This design was run with a modified .lib file in place of the original IHP SG13G2 PDK's. Gate delays, capacitances and power were changed (see the excerpt below), so these are not the results of the original IHP SG13G2. The PDK's .lef, .gds and wire RC files are unchanged.

<file path="config.mk">
export PLATFORM = ihp-sg13g2
export DESIGN_NAME = arb_mux
export DESIGN_NICKNAME = d
export VERILOG_FILES = /design/src/rtl/arb_mux_pkg.sv /design/src/rtl/arb_mux_rr_arbiter.sv /design/src/rtl/arb_mux.sv
export SDC_FILE = /design/constraint.sdc
export NUM_CORES = 1
export LEC_CHECK = 0
export BUFFER_PORTS_ARGS = -buffer_cell sg13g2_buf_2
export CAP_MARGIN = 20
export CORE_MARGIN = 20
export CORE_UTILIZATION = 45
export CTS_CLUSTER_DIAMETER = 120
export DETAILED_ROUTE_END_ITERATION = 10
export LIB_FILES = /design/modified/sg13g2_stdcell_typ_1p20V_25C.lib
export PLACE_DENSITY = 0.82
export SETUP_SLACK_MARGIN = 0.02
export SYNTH_ARGS = -nofsm -noshare
export SYNTH_HDL_FRONTEND = slang
export SYNTH_SLANG_ARGS = --single-unit
</file>
<file path="constraint.sdc">
create_clock -name clk -period 2.2 [get_ports clk]
set_clock_uncertainty 0.05 [all_clocks]
set_input_delay 0.22 -clock clk [delete_from_list [all_inputs] [get_ports clk]]
set_output_delay 0.22 -clock clk [all_outputs]
set_load 0.02 [all_outputs]
</file>
<file path="src/rtl/arb_mux_pkg.sv">
// Shared types and legal-range constants for the arb_mux packet arbiter/multiplexer.
package arb_mux_pkg;

  typedef enum logic [0:0] {
    ST_IDLE   = 1'b0,
    ST_LOCKED = 1'b1
  } state_e;

  localparam int NUM_IN_MIN = 2;
  localparam int NUM_IN_MAX = 16;
  localparam int DATA_W_MIN = 8;
  localparam int DATA_W_MAX = 512;

endpackage

</file>
<file path="src/rtl/arb_mux_rr_arbiter.sv">
// Pointer-rotated priority encoder: searches i_req starting at i_ptr (or at 0 in
// fixed-priority mode), wrapping from NUM_IN-1 to 0; returns one-hot grant and index.
module rr_arbiter #(
  parameter int NUM_IN = 4,
  parameter int IDX_W  = 2
) (
  input  logic [NUM_IN-1:0] i_req,
  input  logic [IDX_W-1:0]  i_ptr,
  input  logic              i_rr,
  output logic [NUM_IN-1:0] o_grant,
  output logic [IDX_W-1:0]  o_idx,
  output logic              o_any
);

  always_comb begin
    int   base;
    int   k;
    logic found;
    o_grant = '0;
    o_idx   = '0;
    found   = 1'b0;
    base    = i_rr ? int'(i_ptr) : 0;
    if (base >= NUM_IN) base = 0;
    for (int i = 0; i < NUM_IN; i++) begin
      k = base + i;
      if (k >= NUM_IN) k = k - NUM_IN;
      if (!found && i_req[k]) begin
        found      = 1'b1;
        o_grant[k] = 1'b1;
        o_idx      = IDX_W'(k);
      end
    end
    o_any = found;
  end

endmodule

</file>
<file path="src/rtl/arb_mux.sv">
// Packet-aware N:1 arbiter/mux with a one-beat output register; a granted packet
// holds the lock until its last beat. Optional macro ARB_MUX_FORCE_EN adds force_en/force_sel.
module arb_mux
  import arb_mux_pkg::*;
#(
  parameter int NUM_IN = 4,
  parameter int DATA_W = 64,
  parameter int ARB_RR = 1
) (
  input  logic                       clk,
  input  logic                       rst_n,
  input  logic [NUM_IN*DATA_W-1:0]   in_data,
  input  logic [NUM_IN-1:0]          in_valid,
  input  logic [NUM_IN-1:0]          in_last,
  output logic [NUM_IN-1:0]          in_ready,
  output logic [DATA_W-1:0]          out_data,
  output logic                       out_valid,
  output logic                       out_last,
  output logic [$clog2(NUM_IN)-1:0]  out_sel,
  input  logic                       out_ready,
`ifdef ARB_MUX_FORCE_EN
  input  logic                       force_en,
  input  logic [$clog2(NUM_IN)-1:0]  force_sel,
`endif
  output state_e                     dbg_state,
  output logic [$clog2(NUM_IN)-1:0]  dbg_ptr
);

  localparam int IDX_W = $clog2(NUM_IN);

  // Handshake: a beat moves on a rising edge where valid and ready are both high.
  // Input and output sides are independent; in_ready never depends on out_valid alone
  // but on load_en, so the output register refills in the same cycle it drains.

  state_e             r_state;
  logic [IDX_W-1:0]   r_ptr;
  logic [IDX_W-1:0]   r_lock;
  logic               r_lock_forced;

  logic               w_load_en;
  logic               w_force;
  logic [IDX_W-1:0]   w_force_sel;
  logic [NUM_IN-1:0]  w_arb_grant;
  logic [IDX_W-1:0]   w_arb_idx;
  logic               w_arb_any;
  logic [IDX_W-1:0]   w_sel;
  logic [NUM_IN-1:0]  w_onehot;
  logic [NUM_IN-1:0]  w_grant;
  logic               w_acc;
  logic               w_beat_last;
  logic [DATA_W-1:0]  w_beat_data;
  logic               w_pkt_forced;
  logic [IDX_W-1:0]   w_ptr_next;

`ifdef ARB_MUX_FORCE_EN
  assign w_force     = force_en;
  assign w_force_sel = force_sel;
`else
  assign w_force     = 1'b0;
  assign w_force_sel = '0;
`endif

  assign w_load_en = !out_valid || out_ready;

  rr_arbiter #(
    .NUM_IN (NUM_IN),
    .IDX_W  (IDX_W)
  ) u_arb (
    .i_req   (in_valid),
    .i_ptr   (r_ptr),
    .i_rr    (ARB_RR != 0),
    .o_grant (w_arb_grant),
    .o_idx   (w_arb_idx),
    .o_any   (w_arb_any)
  );

  always_comb begin
    w_sel = w_arb_idx;
    if (r_state == ST_LOCKED) w_sel = r_lock;
    else if (w_force)         w_sel = w_force_sel;
  end

  always_comb begin
    w_onehot = '0;
    for (int i = 0; i < NUM_IN; i++) w_onehot[i] = (IDX_W'(i) == w_sel);
  end

  // The locked channel keeps ready even while its valid is low, so a stalled
  // source resumes its packet without re-arbitration.
  always_comb begin
    w_grant = '0;
    if (r_state == ST_LOCKED)  w_grant = w_onehot;
    else if (w_force)          w_grant = w_onehot & in_valid;
    else if (w_arb_any)        w_grant = w_arb_grant;
    in_ready = (w_load_en && rst_n) ? w_grant : '0;
  end

  always_comb begin
    w_beat_data = '0;
    w_beat_last = 1'b0;
    for (int i = 0; i < NUM_IN; i++) begin
      if (IDX_W'(i) == w_sel) begin
        w_beat_data = in_data[i*DATA_W +: DATA_W];
        w_beat_last = in_last[i];
      end
    end
  end

  assign w_acc        = |(in_ready & in_valid);
  assign w_pkt_forced = (r_state == ST_LOCKED) ? r_lock_forced : w_force;
  assign w_ptr_next   = (w_sel == IDX_W'(NUM_IN - 1)) ? '0 : w_sel + 1'b1;

  always_ff @(posedge clk or negedge rst_n) begin
    if (!rst_n) begin
      out_valid     <= 1'b0;
      out_last      <= 1'b0;
      out_data      <= '0;
      out_sel       <= '0;
      r_state       <= ST_IDLE;
      r_ptr         <= '0;
      r_lock        <= '0;
      r_lock_forced <= 1'b0;
    end else begin
      if (w_load_en) begin
        out_valid <= w_acc;
        if (w_acc) begin
          out_data <= w_beat_data;
          out_last <= w_beat_last;
          out_sel  <= w_sel;
        end
      end
      if (w_acc) begin
        case (r_state)
          ST_IDLE: begin
            if (!w_beat_last) begin
              r_state       <= ST_LOCKED;
              r_lock        <= w_sel;
              r_lock_forced <= w_force;
            end
          end
          ST_LOCKED: begin
            if (w_beat_last) r_state <= ST_IDLE;
          end
          default: r_state <= ST_IDLE;
        endcase
        // Rotate only at packet boundaries; forced packets leave fairness untouched.
        if ((ARB_RR != 0) && w_beat_last && !w_pkt_forced) r_ptr <= w_ptr_next;
      end
    end
  end

  assign dbg_state = r_state;
  assign dbg_ptr   = r_ptr;

endmodule

</file>
<file path="ihp-sg13g2_excerpts/config.mk">
# From ihp-sg13g2/config.mk (excerpt)
# A value set with ?= is a default, which the design's own settings replace.
export DONT_USE_CELLS += \
sg13g2_lgcp_1 \
sg13g2_sighold \
sg13g2_slgcp_1 \
sg13g2_dfrbp_2
export IO_PLACER_V ?= Metal2
export IO_PLACER_H ?= Metal3
export CORE_MARGIN ?= 17.5
export PLACE_DENSITY ?= 0.65
export MIN_ROUTING_LAYER    ?= Metal2
export MAX_ROUTING_LAYER    ?= Metal5
</file>
<file path="ihp-sg13g2_excerpts/tech.lef">
# From ihp-sg13g2/lef/sg13g2_tech.lef (excerpt)
LAYER Metal1
  TYPE ROUTING ;
  DIRECTION HORIZONTAL ;
  PITCH 0.42 ;
  WIDTH 0.16 ;
END Metal1
LAYER Metal2
  TYPE ROUTING ;
  DIRECTION VERTICAL ;
  PITCH 0.48 ;
  WIDTH 0.20 ;
END Metal2
LAYER Metal3
  TYPE ROUTING ;
  DIRECTION HORIZONTAL ;
  PITCH 0.42 ;
  WIDTH 0.20 ;
END Metal3
LAYER Metal4
  TYPE ROUTING ;
  DIRECTION VERTICAL ;
  PITCH 0.48 ;
  WIDTH 0.20 ;
END Metal4
LAYER Metal5
  TYPE ROUTING ;
  DIRECTION HORIZONTAL ;
  PITCH 0.42 ;
  WIDTH 0.20 ;
END Metal5
# From ihp-sg13g2/lef/sg13g2_stdcell.lef (excerpt)
SITE CoreSite
  CLASS CORE ;
  SIZE 0.48 BY 3.78 ;
END CoreSite
</file>
<file path="ihp-sg13g2_excerpts/setRC.tcl">
# From ihp-sg13g2/setRC.tcl (excerpt)
# kohm/um and pF/um, for estimates until the routed wires are extracted.
set_layer_rc -layer Metal2 -resistance 2.53519E-03 -capacitance 1.69121E-04
set_layer_rc -layer Metal3 -resistance 1.54329E-03 -capacitance 1.82832E-04
set_layer_rc -layer Metal4 -resistance 6.31424E-04 -capacitance 1.66454E-04
set_layer_rc -layer Metal5 -resistance 6.84051E-04 -capacitance 8.57431E-05
set_wire_rc -signal -resistance 2.07259E-03 -capacitance 1.73072E-04
set_wire_rc -clock -resistance 2.48603E-03 -capacitance 1.44812E-04
</file>
<file path="ihp-sg13g2_excerpts/modified/cells.lib">
/* modified .lib: these are not the original PDK's values */
/* Excerpt of the modified library that the flow read. It holds, for a selection of cell families,
   the type with the most total area after synthesis of run 1. Some cells of the worst setup path
   after synthesis of run 1 are included. Delay tables are given for some arcs of that path, cut to
   the rows and columns near its slews and loads. Of an arc's conditions, only those that set its
   delay on the path are kept. The other tables are samples, cut to their first index points. Other
   cells, attributes and tables are omitted. */
/* /design/modified/sg13g2_stdcell_typ_1p20V_25C.lib (modified) */
library (sg13g2_stdcell_typ_1p20V_25C) {
  delay_model : table_lookup;
  capacitive_load_unit (1,pf);
  leakage_power_unit : "1pW";
  time_unit : "1ns";
  voltage_unit : "1V";
  nom_voltage : 1.2;
  power_lut_template (POWER_7x7ds1) {
    variable_1 : input_transition_time;
    variable_2 : total_output_net_capacitance;
  }
  lu_table_template (TIMING_DELAY_7x7ds1) {
    variable_1 : input_net_transition;
    variable_2 : total_output_net_capacitance;
  }
  power_lut_template (passive_POWER_7x1ds1) {
    variable_1 : input_transition_time;
  }
  cell (sg13g2_a21oi_1) {
    area : 9.072;
    cell_leakage_power : 184.308;
    pin (Y) {
      direction : "output";
      function : "!((A1*A2)+B1)";
      max_capacitance : 0.3;
    }
    pin (A1) {
      direction : "input";
      capacitance : 0.00343587;
      rise_capacitance : 0.00340395;
      fall_capacitance : 0.00346779;
    }
    pin (A2) {
      direction : "input";
      capacitance : 0.00347642;
      rise_capacitance : 0.00352923;
      fall_capacitance : 0.0034236;
    }
    pin (B1) {
      direction : "input";
      capacitance : 0.00328125;
      rise_capacitance : 0.00336163;
      fall_capacitance : 0.00320088;
    }
  }
  cell (sg13g2_a21oi_2) {
    area : 14.5152;
    pin (Y) {
      direction : "output";
      function : "!((A1*A2)+B1)";
      max_capacitance : 0.6;
      timing () {
        related_pin : "A1";
        timing_sense : negative_unate;
        timing_type : combinational;
        cell_rise (TIMING_DELAY_7x7ds1) {
          index_1 ("0.0186, 0.0966, 0.174");
          index_2 ("0.001, 0.0468, 0.078");
          values ( \
            "0.0375665, 0.157098, 0.236722", \
            "0.0592222, 0.185586, 0.265615", \
            "0.0706108, 0.209458, 0.290494" \
          );
        }
      }
    }
    pin (A1) {
      direction : "input";
      capacitance : 0.00662687;
      rise_capacitance : 0.00656425;
      fall_capacitance : 0.00668947;
    }
    pin (A2) {
      direction : "input";
      capacitance : 0.00693152;
      rise_capacitance : 0.00703535;
      fall_capacitance : 0.00682769;
    }
    pin (B1) {
      direction : "input";
      capacitance : 0.00642973;
      rise_capacitance : 0.00659108;
      fall_capacitance : 0.00626836;
    }
  }
  cell (sg13g2_and2_1) {
    area : 9.072;
    cell_leakage_power : 217.424;
    pin (X) {
      direction : "output";
      function : "(A*B)";
      max_capacitance : 0.3;
      timing () {
        related_pin : "A";
        timing_sense : positive_unate;
        timing_type : combinational;
        cell_rise (TIMING_DELAY_7x7ds1) {
          index_1 ("0.0186, 0.0966");
          index_2 ("0.001, 0.0234");
          values ( \
            "0.0769051, 0.156695", \
            "0.114245, 0.195164" \
          );
        }
      }
    }
    pin (A) {
      direction : "input";
      capacitance : 0.00305107;
      rise_capacitance : 0.00305324;
      fall_capacitance : 0.00304889;
    }
    pin (B) {
      direction : "input";
      capacitance : 0.00304334;
      rise_capacitance : 0.0031074;
      fall_capacitance : 0.00297929;
    }
  }
  cell (sg13g2_buf_8) {
    area : 23.5872;
    cell_leakage_power : 1496.21;
    pin (X) {
      direction : "output";
      function : "A";
      max_capacitance : 2.4;
      timing () {
        related_pin : "A";
        timing_sense : positive_unate;
        timing_type : combinational;
        cell_rise (TIMING_DELAY_7x7ds1) {
          index_1 ("0.0966, 0.174, 0.3294");
          index_2 ("0.001, 0.1872");
          values ( \
            "0.119908, 0.21465", \
            "0.151393, 0.248648", \
            "0.19692, 0.299887" \
          );
        }
      }
      internal_power () {
        related_pin : "A";
        rise_power (POWER_7x7ds1) {
          index_1 ("0.0186, 0.0966, 0.174");
          index_2 ("0.001, 0.1872");
          values ( \
            "0.0505612, 0.0563439", \
            "0.0495652, 0.0535666", \
            "0.0501876, 0.0527291" \
          );
        }
      }
    }
    pin (A) {
      direction : "input";
      capacitance : 0.0111355;
      rise_capacitance : 0.0113215;
      fall_capacitance : 0.0109495;
    }
  }
  cell (sg13g2_dfrbpq_1) {
    area : 48.9888;
    cell_leakage_power : 827.036;
    pin (Q) {
      direction : "output";
      function : "IQ";
      max_capacitance : 0.3;
      timing () {
        related_pin : "CLK";
        timing_sense : non_unate;
        timing_type : rising_edge;
        cell_rise (TIMING_DELAY_7x7ds1) {
          index_1 ("0.0186, 0.0966");
          index_2 ("0.039, 0.0648, 0.108");
          values ( \
            "0.328441, 0.41756, 0.565792", \
            "0.375886, 0.464561, 0.612891" \
          );
        }
      }
    }
    pin (CLK) {
      direction : "input";
      capacitance : 0.00282507;
      rise_capacitance : 0.00302874;
      fall_capacitance : 0.00258746;
      internal_power () {
        rise_power (passive_POWER_7x1ds1) {
          index_1 ("0.0186, 0.0966, 0.174");
          values ( \
            "0.0104945, 0.0101275, 0.0101526" \
          );
        }
      }
    }
    pin (D) {
      direction : "input";
      capacitance : 0.00144801;
      rise_capacitance : 0.00143772;
      fall_capacitance : 0.00145831;
    }
    pin (RESET_B) {
      direction : "input";
      capacitance : 0.00518839;
      rise_capacitance : 0.00519852;
      fall_capacitance : 0.00517995;
    }
    ff (IQ,IQN) {
      clear : "RESET_B'";
      clocked_on : "CLK";
      next_state : "D";
    }
  }
  cell (sg13g2_inv_1) {
    area : 5.4432;
    cell_leakage_power : 117.186;
    pin (Y) {
      direction : "output";
      function : "!(A)";
      max_capacitance : 0.3;
      timing () {
        related_pin : "A";
        timing_sense : negative_unate;
        timing_type : combinational;
        cell_fall (TIMING_DELAY_7x7ds1) {
          index_1 ("0.0186, 0.0966");
          index_2 ("0.001, 0.0234");
          values ( \
            "0.0218722, 0.079363", \
            "0.0436526, 0.129635" \
          );
        }
      }
    }
    pin (A) {
      direction : "input";
      capacitance : 0.00295347;
      rise_capacitance : 0.00300678;
      fall_capacitance : 0.00290018;
    }
  }
  cell (sg13g2_mux4_1) {
    area : 38.1024;
    cell_leakage_power : 646.315;
    pin (X) {
      direction : "output";
      function : "(A0*(!S0*!S1))+(A1*(S0*!S1))+(A2*(!S0*S1))+(A3*(S0*S1))";
      max_capacitance : 0.3;
      timing () {
        related_pin : "S0";
        timing_sense : negative_unate;
        timing_type : combinational;
        when : "(A2 * !A3 * S1)";
        cell_fall (TIMING_DELAY_7x7ds1) {
          index_1 ("0.0966, 0.174, 0.3294");
          index_2 ("0.001, 0.0234");
          values ( \
            "0.264904, 0.356211", \
            "0.293444, 0.384652", \
            "0.335438, 0.42643" \
          );
        }
      }
      internal_power () {
        related_pin : "S1";
        rise_power (POWER_7x7ds1) {
          index_1 ("0.0186, 0.0966");
          index_2 ("0.001, 0.0234, 0.039");
          values ( \
            "0.0101136, 0.0105205, 0.0105827", \
            "0.0105126, 0.0110055, 0.0110379" \
          );
        }
      }
    }
    pin (A0) {
      direction : "input";
      capacitance : 0.00339453;
      rise_capacitance : 0.00344757;
      fall_capacitance : 0.00334148;
    }
    pin (A1) {
      direction : "input";
      capacitance : 0.00336688;
      rise_capacitance : 0.00341667;
      fall_capacitance : 0.00331711;
    }
    pin (A2) {
      direction : "input";
      capacitance : 0.00339288;
      rise_capacitance : 0.00344382;
      fall_capacitance : 0.00334195;
    }
    pin (A3) {
      direction : "input";
      capacitance : 0.00346823;
      rise_capacitance : 0.00351774;
      fall_capacitance : 0.00341871;
    }
    pin (S0) {
      direction : "input";
      capacitance : 0.0100635;
      rise_capacitance : 0.0119934;
      fall_capacitance : 0.00813362;
    }
    pin (S1) {
      direction : "input";
      capacitance : 0.00612202;
      rise_capacitance : 0.00618943;
      fall_capacitance : 0.00605462;
    }
  }
  cell (sg13g2_nand2b_1) {
    area : 9.072;
    cell_leakage_power : 217.364;
    pin (Y) {
      direction : "output";
      function : "!(!A_N*B)";
      max_capacitance : 0.3;
      timing () {
        related_pin : "A_N";
        timing_sense : positive_unate;
        timing_type : combinational;
        cell_rise (TIMING_DELAY_7x7ds1) {
          index_1 ("0.0186, 0.0966, 0.174");
          index_2 ("0.001, 0.0234, 0.039");
          values ( \
            "0.0609452, 0.137549, 0.188468", \
            "0.0999661, 0.177237, 0.228376", \
            "0.124576, 0.202554, 0.253612" \
          );
        }
      }
    }
    pin (A_N) {
      direction : "input";
      capacitance : 0.00293726;
      rise_capacitance : 0.00297645;
      fall_capacitance : 0.00289806;
    }
    pin (B) {
      direction : "input";
      capacitance : 0.00396323;
      rise_capacitance : 0.00411826;
      fall_capacitance : 0.00380822;
    }
  }
  cell (sg13g2_nor2b_2) {
    area : 12.7008;
    cell_leakage_power : 306.643;
    pin (Y) {
      direction : "output";
      function : "!(A+!B_N)";
      max_capacitance : 0.6;
      timing () {
        related_pin : "A";
        timing_sense : negative_unate;
        timing_type : combinational;
        cell_rise (TIMING_DELAY_7x7ds1) {
          index_1 ("0.0186, 0.0966, 0.174");
          index_2 ("0.001, 0.0468, 0.078");
          values ( \
            "0.035023, 0.190287, 0.293085", \
            "0.058488, 0.230557, 0.333515", \
            "0.0703416, 0.268837, 0.373263" \
          );
        }
      }
    }
    pin (A) {
      direction : "input";
      capacitance : 0.0058418;
      rise_capacitance : 0.00600282;
      fall_capacitance : 0.00568079;
    }
    pin (B_N) {
      direction : "input";
      capacitance : 0.00276088;
      rise_capacitance : 0.00280677;
      fall_capacitance : 0.002715;
    }
  }
  cell (sg13g2_o21ai_1) {
    area : 9.072;
    cell_leakage_power : 205.157;
    pin (Y) {
      direction : "output";
      function : "!((A1+A2)*B1)";
      max_capacitance : 0.3;
      timing () {
        related_pin : "A1";
        timing_sense : negative_unate;
        timing_type : combinational;
        cell_rise (TIMING_DELAY_7x7ds1) {
          index_1 ("0.0186, 0.0966");
          index_2 ("0.001, 0.0234");
          values ( \
            "0.0782046, 0.261644", \
            "0.111558, 0.299557" \
          );
        }
      }
    }
    pin (A1) {
      direction : "input";
      capacitance : 0.0030344;
      rise_capacitance : 0.00311776;
      fall_capacitance : 0.00295103;
    }
    pin (A2) {
      direction : "input";
      capacitance : 0.00300654;
      rise_capacitance : 0.00317479;
      fall_capacitance : 0.00283829;
    }
    pin (B1) {
      direction : "input";
      capacitance : 0.00288867;
      rise_capacitance : 0.00296966;
      fall_capacitance : 0.00280768;
    }
  }
  cell (sg13g2_or4_1) {
    area : 14.5152;
    cell_leakage_power : 189.887;
    pin (X) {
      direction : "output";
      function : "(A+B+C+D)";
      max_capacitance : 0.3;
      timing () {
        related_pin : "A";
        timing_sense : positive_unate;
        timing_type : combinational;
        cell_rise (TIMING_DELAY_7x7ds1) {
          index_1 ("0.0186, 0.0966");
          index_2 ("0.001, 0.0234, 0.039");
          values ( \
            "0.0614705, 0.124844, 0.165052", \
            "0.100673, 0.163907, 0.204129" \
          );
        }
      }
    }
    pin (A) {
      direction : "input";
      capacitance : 0.00227731;
      rise_capacitance : 0.0022889;
      fall_capacitance : 0.00226572;
    }
    pin (B) {
      direction : "input";
      capacitance : 0.00219749;
      rise_capacitance : 0.00222838;
      fall_capacitance : 0.00216661;
    }
    pin (C) {
      direction : "input";
      capacitance : 0.00216866;
      rise_capacitance : 0.00221353;
      fall_capacitance : 0.00212381;
    }
    pin (D) {
      direction : "input";
      capacitance : 0.00209642;
      rise_capacitance : 0.00218818;
      fall_capacitance : 0.00200465;
    }
  }
  cell (sg13g2_xnor2_1) {
    area : 14.5152;
    cell_leakage_power : 315.523;
    pin (Y) {
      direction : "output";
      function : "!(A^B)";
      max_capacitance : 0.3;
      timing () {
        related_pin : "A";
        timing_sense : non_unate;
        timing_type : combinational;
        cell_rise (TIMING_DELAY_7x7ds1) {
          index_1 ("0.0186, 0.0966");
          index_2 ("0.001, 0.0234, 0.039");
          values ( \
            "0.0522203, 0.178958, 0.265293", \
            "0.0786603, 0.20984, 0.296524" \
          );
        }
      }
    }
    pin (A) {
      direction : "input";
      capacitance : 0.00663371;
      rise_capacitance : 0.00667288;
      fall_capacitance : 0.00659455;
    }
    pin (B) {
      direction : "input";
      capacitance : 0.00600421;
      rise_capacitance : 0.00602934;
      fall_capacitance : 0.00597907;
    }
  }
}
</file>
# results with the modified .lib
# ---- Use of the excerpt's cells after synthesis of run 1
# cell count area_um2
set synth_cells_by_type {}
lappend synth_cells_by_type {dfrbpq_1 73 3576.2}
lappend synth_cells_by_type {mux4_1 65 2476.7}
lappend synth_cells_by_type {buf_8 9 212.3}
lappend synth_cells_by_type {a21oi_1 9 81.6}
lappend synth_cells_by_type {inv_1 10 54.4}
lappend synth_cells_by_type {nor2b_2 4 50.8}
lappend synth_cells_by_type {nand2b_1 4 36.3}
lappend synth_cells_by_type {o21ai_1 4 36.3}
lappend synth_cells_by_type {a21oi_2 2 29.0}
lappend synth_cells_by_type {or4_1 2 29.0}
lappend synth_cells_by_type {xnor2_1 1 14.5}
lappend synth_cells_by_type {and2_1 1 9.1}
lappend synth_cells_by_type {{other types (18)} 128 1921.3}
lappend synth_cells_by_type {total 312 8527.6}

# ---- Worst setup path after synthesis of run 1, arc by arc
# OpenSTA, ideal clock, no wires.
dict set report synth_path_start {
  path_type {register to register}
  launch_clock_arrival_ns 0.0000
}
# cell pins edge_in_out in_slew_ns load_cap_pF cell_delay_ns t_out_ns
set synth_arcs {}
lappend synth_arcs {dfrbpq_1 CLK->Q rise->rise 0.0000 0.0414 0.3254 0.3254}
lappend synth_arcs {buf_8 A->X rise->rise 0.2172 0.0334 0.1812 0.5066}
lappend synth_arcs {inv_1 A->Y rise->fall 0.0498 0.0067 0.0481 0.5547}
lappend synth_arcs {a21oi_2 A1->Y fall->rise 0.0359 0.0070 0.0583 0.6130}
lappend synth_arcs {a21oi_2 A2->Y rise->fall 0.0600 0.0099 0.0665 0.6794}
lappend synth_arcs {a21oi_1 A2->Y fall->rise 0.0459 0.0050 0.0780 0.7575}
lappend synth_arcs {buf_4 A->X rise->rise 0.0644 0.0510 0.1747 0.9322}
lappend synth_arcs {buf_4 A->X rise->rise 0.0866 0.1199 0.2590 1.1912}
lappend synth_arcs {mux4_1 S0->X rise->fall 0.1710 0.0033 0.3018 1.4931}
lappend synth_arcs {mux2_1 A0->X fall->fall 0.0466 0.0015 0.1244 1.6175}
dict set report synth_capture {
  arrival_ns 1.6175
  required_ns 1.9964
  setup_slack_ns 0.3790
}

# results with the modified .lib
==> results of run 1 <==
-- worst max-delay path, delay by kind of cell, from the launching register on --
kind                   cells  cell delay (ns)
and+or+nand+nor            3             0.41
AOI/OAI and AO/OA          2             0.18
buffers and inverters      3             0.49
DFF                        1             0.30
-- stage by stage --
stage          area (um^2)  total power, W  hold WS (ns)  setup WS [ns]  setup TNS (ns)
2_1_floorplan         8530         0.00786         0.290          0.379               0
3_3_place_gp         11700         0.00914         0.290          0.112               0
3_5_place_dp         11700         0.00925         0.298         0.0504               0
4_1_cts              12200          0.0104        0.0285         0.0349               0
5_1_grt              12200          0.0108        0.0532        -0.0184         -0.0436
6_report             12200          0.0104        0.0467         0.0641               0
-- what timing repair did --
item / CTS / global route
setup buffers: 0 / 0
resized for setup: 9 / 6
hold endpoints to repair: 1 / 0
cloned: 0 / 0
endpoints found under the setup margin: 3 / 26
hold buffers: 1 / 0
-- cell type report --
class	instances	area (um^2)	area share
clock inverter	7	38.1	0.00312
inverter	11	63.5	0.00519
timing repair buffer	401	3700	0.303
clock buffer	17	392	0.0321
sequential	73	3580	0.293
multi-input combinational	201	4450	0.364
-- power groups by stage --
stage                     sequential (W)  combinational [W]  clock, W
after floorplan                  0.00324            0.00461         0
after global placement           0.00293            0.00621         0
after CTS                        0.00294            0.00632   0.00118
final                            0.00294            0.00633   0.00116
after detailed placement         0.00295            0.00629         0
after global routing             0.00300            0.00659   0.00123
-- state kept, by name (all words and copies together), names as in the netlist --
register,cells
dbg_ptr,2
dbg_state,1
out_data,64
out_last,1
out_sel,2
out_valid,1
r_lock,2
-- final timing paths --
check,endpoint,slack (ns),cells after the start
max,in_ready[3],0.06,8
min,r_lock[0],0.05,4
max reg2reg,out_data[34],0.17,9
min reg2reg,out_last,0.31,1
max in group asynchronous,out_data[50],0.95,5
min in group asynchronous,dbg_ptr[1],0.20,2
-- routing by layer --
metal | vias to the layer above | share of wire
Metal3 | 119 | 0.47
Metal4 | 2 | 0.029
Metal2 | 1980 | 0.50
Metal5 | - | 0.000038
Metal1 | 2156 | -
-- layout by cell type, fill, tap and decap left out, drive strengths merged --
| cell type | netlist | routed |
|---|---|---|
| a221oi | 5 | 5 |
| dlygate4sd3 | 0 | 1 |
| dfrbpq | 73 | 73 |
| o21ai | 4 | 4 |
| nand3 | 3 | 3 |
| a22oi | 3 | 3 |
| nand4 | 1 | 1 |
| buf | 27 | 417 |
| nand2 | 5 | 5 |
| nor2 | 6 | 6 |
| or2 | 1 | 1 |
| or4 | 2 | 2 |
| a21oi | 11 | 11 |
| mux4 | 65 | 65 |
| nand2b | 5 | 5 |
| a21o | 5 | 5 |
| mux2 | 69 | 69 |
| xnor2 | 1 | 1 |
| and2 | 1 | 1 |
| inv | 11 | 18 |
| nor3 | 7 | 7 |
| nor2b | 7 | 7 |
-- logic make-up after synthesis --
| group | count (synthesis) | share of synthesized area |
|---|---|---|
| mux | 134 | 0.437 |
| flops | 73 | 0.419 |
| simple gates | 38 | 0.0440 |
| buf+inv | 38 | 0.0606 |
| compound gates | 28 | 0.0370 |
| xor+xnor | 1 | 0.00170 |
==> results.json, run 1 <==
{
  "max_stage_delay_ns": 0.30,
  "finalCritPeriodShare": 0.971,
  "busiest_layer": "Metal2",
  "netlist_top_cells_count": "73 x dfrbpq_1, 69 x mux2_1, 65 x mux4_1",
  "die_w_um": 178,
  "overflow": 0,
  "antenna_found_initial": 0,
  "synth_most_common_cell": "dfrbpq_1",
  "cp-end-kind": "output port",
  "start_util": 0.470,
  "htreeDepth": 4,
  "drc": 0,
  "powerDensity_nw_per_um2": 853,
  "crit_required_ns": 1.93,
  "nNetsFinal": 972,
  "rr_startpoint": "dbg_ptr[1]",
  "cts_tree": "built",
  "hpwl_um": 23100,
  "synth_cell_types": 30,
  "crit_path_start_kind": "register",
  "die-area_um2": 31600,
  "antenna_cells": 0,
  "finalHoldViolCount": 0,
  "dpl.cell_count": 685,
  "drv_fanout": 1,
  "cap_violations": 0,
  "grt_pass1_wl_um": 37000,
  "clk_latency_ns": 0.48,
  "yosysWarnings": 1,
  "startpoint": "dbg_ptr[0]",
  "via_count": 4257,
  "io_buffers": 341,
  "slew_viol_final": 0,
  "grtUsagemetal3": 0.181,
  "area_growth_pct": 43.4,
  "cts.clk_slew.worst_paths_ns": 0.05,
  "slowest_stage": "dfrbpq_2",
  "first_pass_iters": 4,
  "clk_path_buf_depth": 2,
  "critical_path_class": "register to output port",
  "switching_share": 0.277,
  "syn_area_um2": 8530,
  "cts-root-buf": "buf_4",
  "cts_sinks": 73,
  "violations": "max-fanout violations",
  "status": "finished with violations",
  "gp_congestion": 0.668,
  "ant_nets": 0,
  "path_max_fanout": 8,
  "finalSetupViolCount": 0,
  "tightest_slew_ns": 0.339,
  "min_period_ns": 2.14,
  "wl_metal4_um": 767,
  "dieHeight_um": 178,
  "syn_inst": 312,
  "post-route-util": 0.673,
  "grt_start_max_net_pins": 17,
  "post_drt_wl_per_cell_um": 37.0,
  "power.internal_w": 0.00754,
  "metal2_usage": 0.256,
  "yosysTopAreaCellShare": 0.419,
  "core-area_um2": 18200,
  "cts_buffers": 17,
  "power_switching_w": 0.00289,
  "slew_headroom": 0.865,
  "worstPathCellList": "nand2b_1, a21oi_1, nor3_2, a21oi_2, buf_8, buf_4, nor3_1, buf_2",
  "p_leak_nw": 974,
  "synth.area.top_cells": "dfrbpq_1 42%, mux4_1 29%, mux2_1 15%",
  "p_clk_frac": 0.111,
  "max-vdd-ir-drop_mv": 8.56,
  "synth_seq_area_share": 0.419,
  "drtIter0Drc": 259,
  "nFillCells": 768,
  "wl_metal2_um": 13100,
  "gr-usage-all-layers": 0.108,
  "synth_ff_type": "dfrbpq_1",
  "dr_wl_metal3_um": 12400,
  "io_pins": 342,
  "yosys_register_bits": 73,
  "num_rows": 35,
  "tap_cells": 0,
  "syn_nets": 579,
  "min_from": "in_last[1]",
  "layout-drive-gt1-share": 0.569,
  "max_clock_freq_ghz": 0.468,
  "drt_wl_total_um": 26200,
  "min_path_type": "primary input to register",
  "cp.arrival_ns": 1.87,
  "comb_power_share": 0.607,
  "yosysTopAreaCell": "dfrbpq_1",
  "vias_per_cell": 6.00,
  "rsz0062_at_grt": "yes",
  "grt_pass1_vias": 4754,
  "use_metal4": 0.00507,
  "syn_avg_cell_area_um2": 27.3,
  "final_cells": 710,
  "p_seq_frac": 0.282
}
Note: power is estimated with default switching activity, not from simulation.
==> inputs of run 2 (changes only) <==
--- a/config.mk
+++ b/config.mk
@@ -7,6 +7,7 @@
 export LEC_CHECK = 0
 export BUFFER_PORTS_ARGS = -buffer_cell sg13g2_buf_2
 export CAP_MARGIN = 20
+export CORE_ASPECT_RATIO = 1.4
 export CORE_MARGIN = 20
 export CORE_UTILIZATION = 45
 export CTS_CLUSTER_DIAMETER = 120
@@ -14,6 +15,7 @@
 export LIB_FILES = /design/modified/sg13g2_stdcell_typ_1p20V_25C.lib
 export PLACE_DENSITY = 0.82
 export SETUP_SLACK_MARGIN = 0.02
+export SLEW_MARGIN = 20
 export SYNTH_ARGS = -nofsm -noshare
 export SYNTH_HDL_FRONTEND = slang
 export SYNTH_SLANG_ARGS = --single-unit
# results with the modified .lib
==> run 2 against run 1 <==
  * The run still ends with max-fanout violations unresolved
  * Combinational power increased by 2%
  * Wire length increased by 2.8%
  * Register-to-register slack got worse by 0.10 ns
  * Global-route usage increased by 0.39 points
  * Largest power group unchanged
  * Count of clock-buffer cells in the layout unchanged
  * Via count increased by 1.7%
  * Sequential power about the same
  * Final area increased by 3.3%
  * Utilization increased by 1.2 points
  * Non-clock buffer count unchanged
  * Clock power increased by 75%
  * Die area increased by 0.49%
==> results.json, run 2 (synthesized netlist as in run 1, its figures left out) <==
{
  "status": "finished with violations",
  "violations": "max-fanout violations",
  "tap_cells": 0,
  "num_rows": 42,
  "start_util": 0.462,
  "holdBufCountCts": 0,
  "post_drt_wl_per_cell_um": 38.0,
  "wl_metal2_um": 15400,
  "path_max_fanout": 8,
  "layout-drive-gt1-share": 0.573,
  "finalCritPeriodShare": 0.968,
  "io_pins": 342,
  "cts_tree": "built",
  "drv_fanout": 1,
  "grt_start_max_net_pins": 17,
  "gp_congestion": 0.658,
  "cts.clk_slew.worst_paths_ns": 0.04,
  "grt_pass1_wl_um": 37800,
  "cts_sinks": 73,
  "fin_tns_setup_ns": 0,
  "min_path_type": "primary input to register",
  "drt_wl_total_um": 27000,
  "wl_metal4_um": 848,
  "crit_required_ns": 2.44,
  "rr_startpoint": "dbg_ptr[1]",
  "p_leak_nw": 967,
  "via_count": 4329,
  "clk_path_buf_depth": 2,
  "core-area_um2": 18400,
  "max_stage_delay_ns": 0.33,
  "dieHeight_um": 203,
  "drtIter0Drc": 230,
  "nFillCells": 825,
  "rsz0062_at_grt": "yes",
  "nNetsFinal": 972,
  "grt_pass1_vias": 4588,
  "largest-register": "out_data",
  "die_w_um": 156,
  "gr-usage-all-layers": 0.112,
  "dpl_worst_slack_ns": 0.0144,
  "antenna_cells": 0,
  "finalSetupViolCount": 0,
  "crit_path_start_kind": "register",
  "overflow": 0,
  "cap_violations": 0,
  "io_buffers": 341,
  "drc": 0,
  "cts-root-buf": "buf_8",
  "hpwl_um": 23500,
  "clk_latency_ns": 0.44,
  "max-vdd-ir-drop_mv": 15.1,
  "min_period_ns": 2.13,
  "die-area_um2": 31700,
  "area_growth_pct": 48.1,
  "startpoint": "dbg_ptr[1]",
  "mostFrequentLayoutCells": "355 x buf_2, 70 x dfrbpq_1, 69 x mux2_1, 65 x mux4_1, 29 x buf_1",
  "first_pass_iters": 4,
  "slew_headroom": 0.863,
  "tightest_slew_ns": 0.345,
  "slowest_stage": "mux4_1",
  "cts_buffers": 17,
  "setup_slack_ns": 0.0698,
  "vias_per_cell": 6.10,
  "critical_path_class": "register to register",
  "antenna_found_initial": 0,
  "slew_viol_final": 0,
  "max_clock_freq_ghz": 0.469,
  "cp.arrival_ns": 2.37,
  "powerDensity_nw_per_um2": 907,
  "worstPathCellList": "nand2_1, a221oi_1, nor3_2, a21oi_2, buf_8, buf_1, buf_2, mux4_1, mux2_1",
  "htreeDepth": 4,
  "cp-end-kind": "register",
  "largest_reg_flops": 64,
  "layout_commonest_cell": "buf_2",
  "ant_nets": 0,
  "min_from": "out_ready",
  "finalHoldViolCount": 0,
  "dr_wl_metal3_um": 10700
}
## run 2: cell count changes in the layout (fill, tap and decap cells not counted), moves of 2 or more
cell / previous run / this run
buf_1: 31 / 29
buf_16: 0 / 16
buf_8: 21 / 9
buf_2: 357 / 355
## run 2: area by class of cell
type	instances	area, um^2	area share
Clock buffer	17	749	0.0593
Multi-Input combinational cell	201	4450	0.352
Timing Repair Buffer	401	3750	0.297
Sequential cell	73	3580	0.283
Inverter	11	63.5	0.00503
Clock inverter	7	38.1	0.00302
## run 2: path summary, 6_finish.rpt
check | to | slack, ns | cells past startpoint
worst min register to register | out_last | 0.32 | 1
min in group asynchronous | out_data[34] | 0.06 | 1
worst max-delay path | out_data[10] | 0.07 | 9
max in group asynchronous | out_data[10] | 0.65 | 5
worst max register to register | out_data[10] | 0.07 | 9
worst min-delay path | out_valid | 0.03 | 3
## run 2: report_power, final
group | total, W | internal [W] | switching, W
Sequential | 0.00295 | 0.00265 | 0.000300
Clock | 0.00203 | 0.00153 | 0.000492
Combinational | 0.00648 | 0.00421 | 0.00227
## run 2: critical path: cells and delay by family (launching register included)
family	cells	cell delay [ns]
and+or+nand+nor	2	0.21
buffers and inverters	3	0.63
DFF	1	0.31
AOI/OAI and AO/OA	2	0.30
muxes	2	0.47
## run 2: routing by layer
layer   vias up  part of all wire  GRT usage
Metal1     2159                 -          -
Metal2     2047              0.57      0.302
Metal3      121              0.40      0.160
Metal4        2             0.031   0.000989
Metal5        -           0.00011          0
## run 2: what timing repair did
action | 4_1_cts | 5_1_grt
gates resized for setup | 8 | 10
setup endpoints to repair | 20 | 42
setup buffers | 0 | 3
## run 2: metrics by stage
step | util | total power [W] | hold WS (ns) | area [um^2] | std cells
final | 0.685 | 0.0115 | 0.0345 | 12600 | 710
after detailed placement | 0.637 | 0.00934 | 0.300 | 11800 | 683
after CTS | 0.682 | 0.0114 | 0.0151 | 12600 | 707
after floorplan | - | 0.00786 | 0.290 | 8530 | 312
after global placement | 0.637 | 0.00921 | 0.304 | 11800 | 683
after global routing | 0.685 | 0.0118 | 0.0189 | 12600 | 710
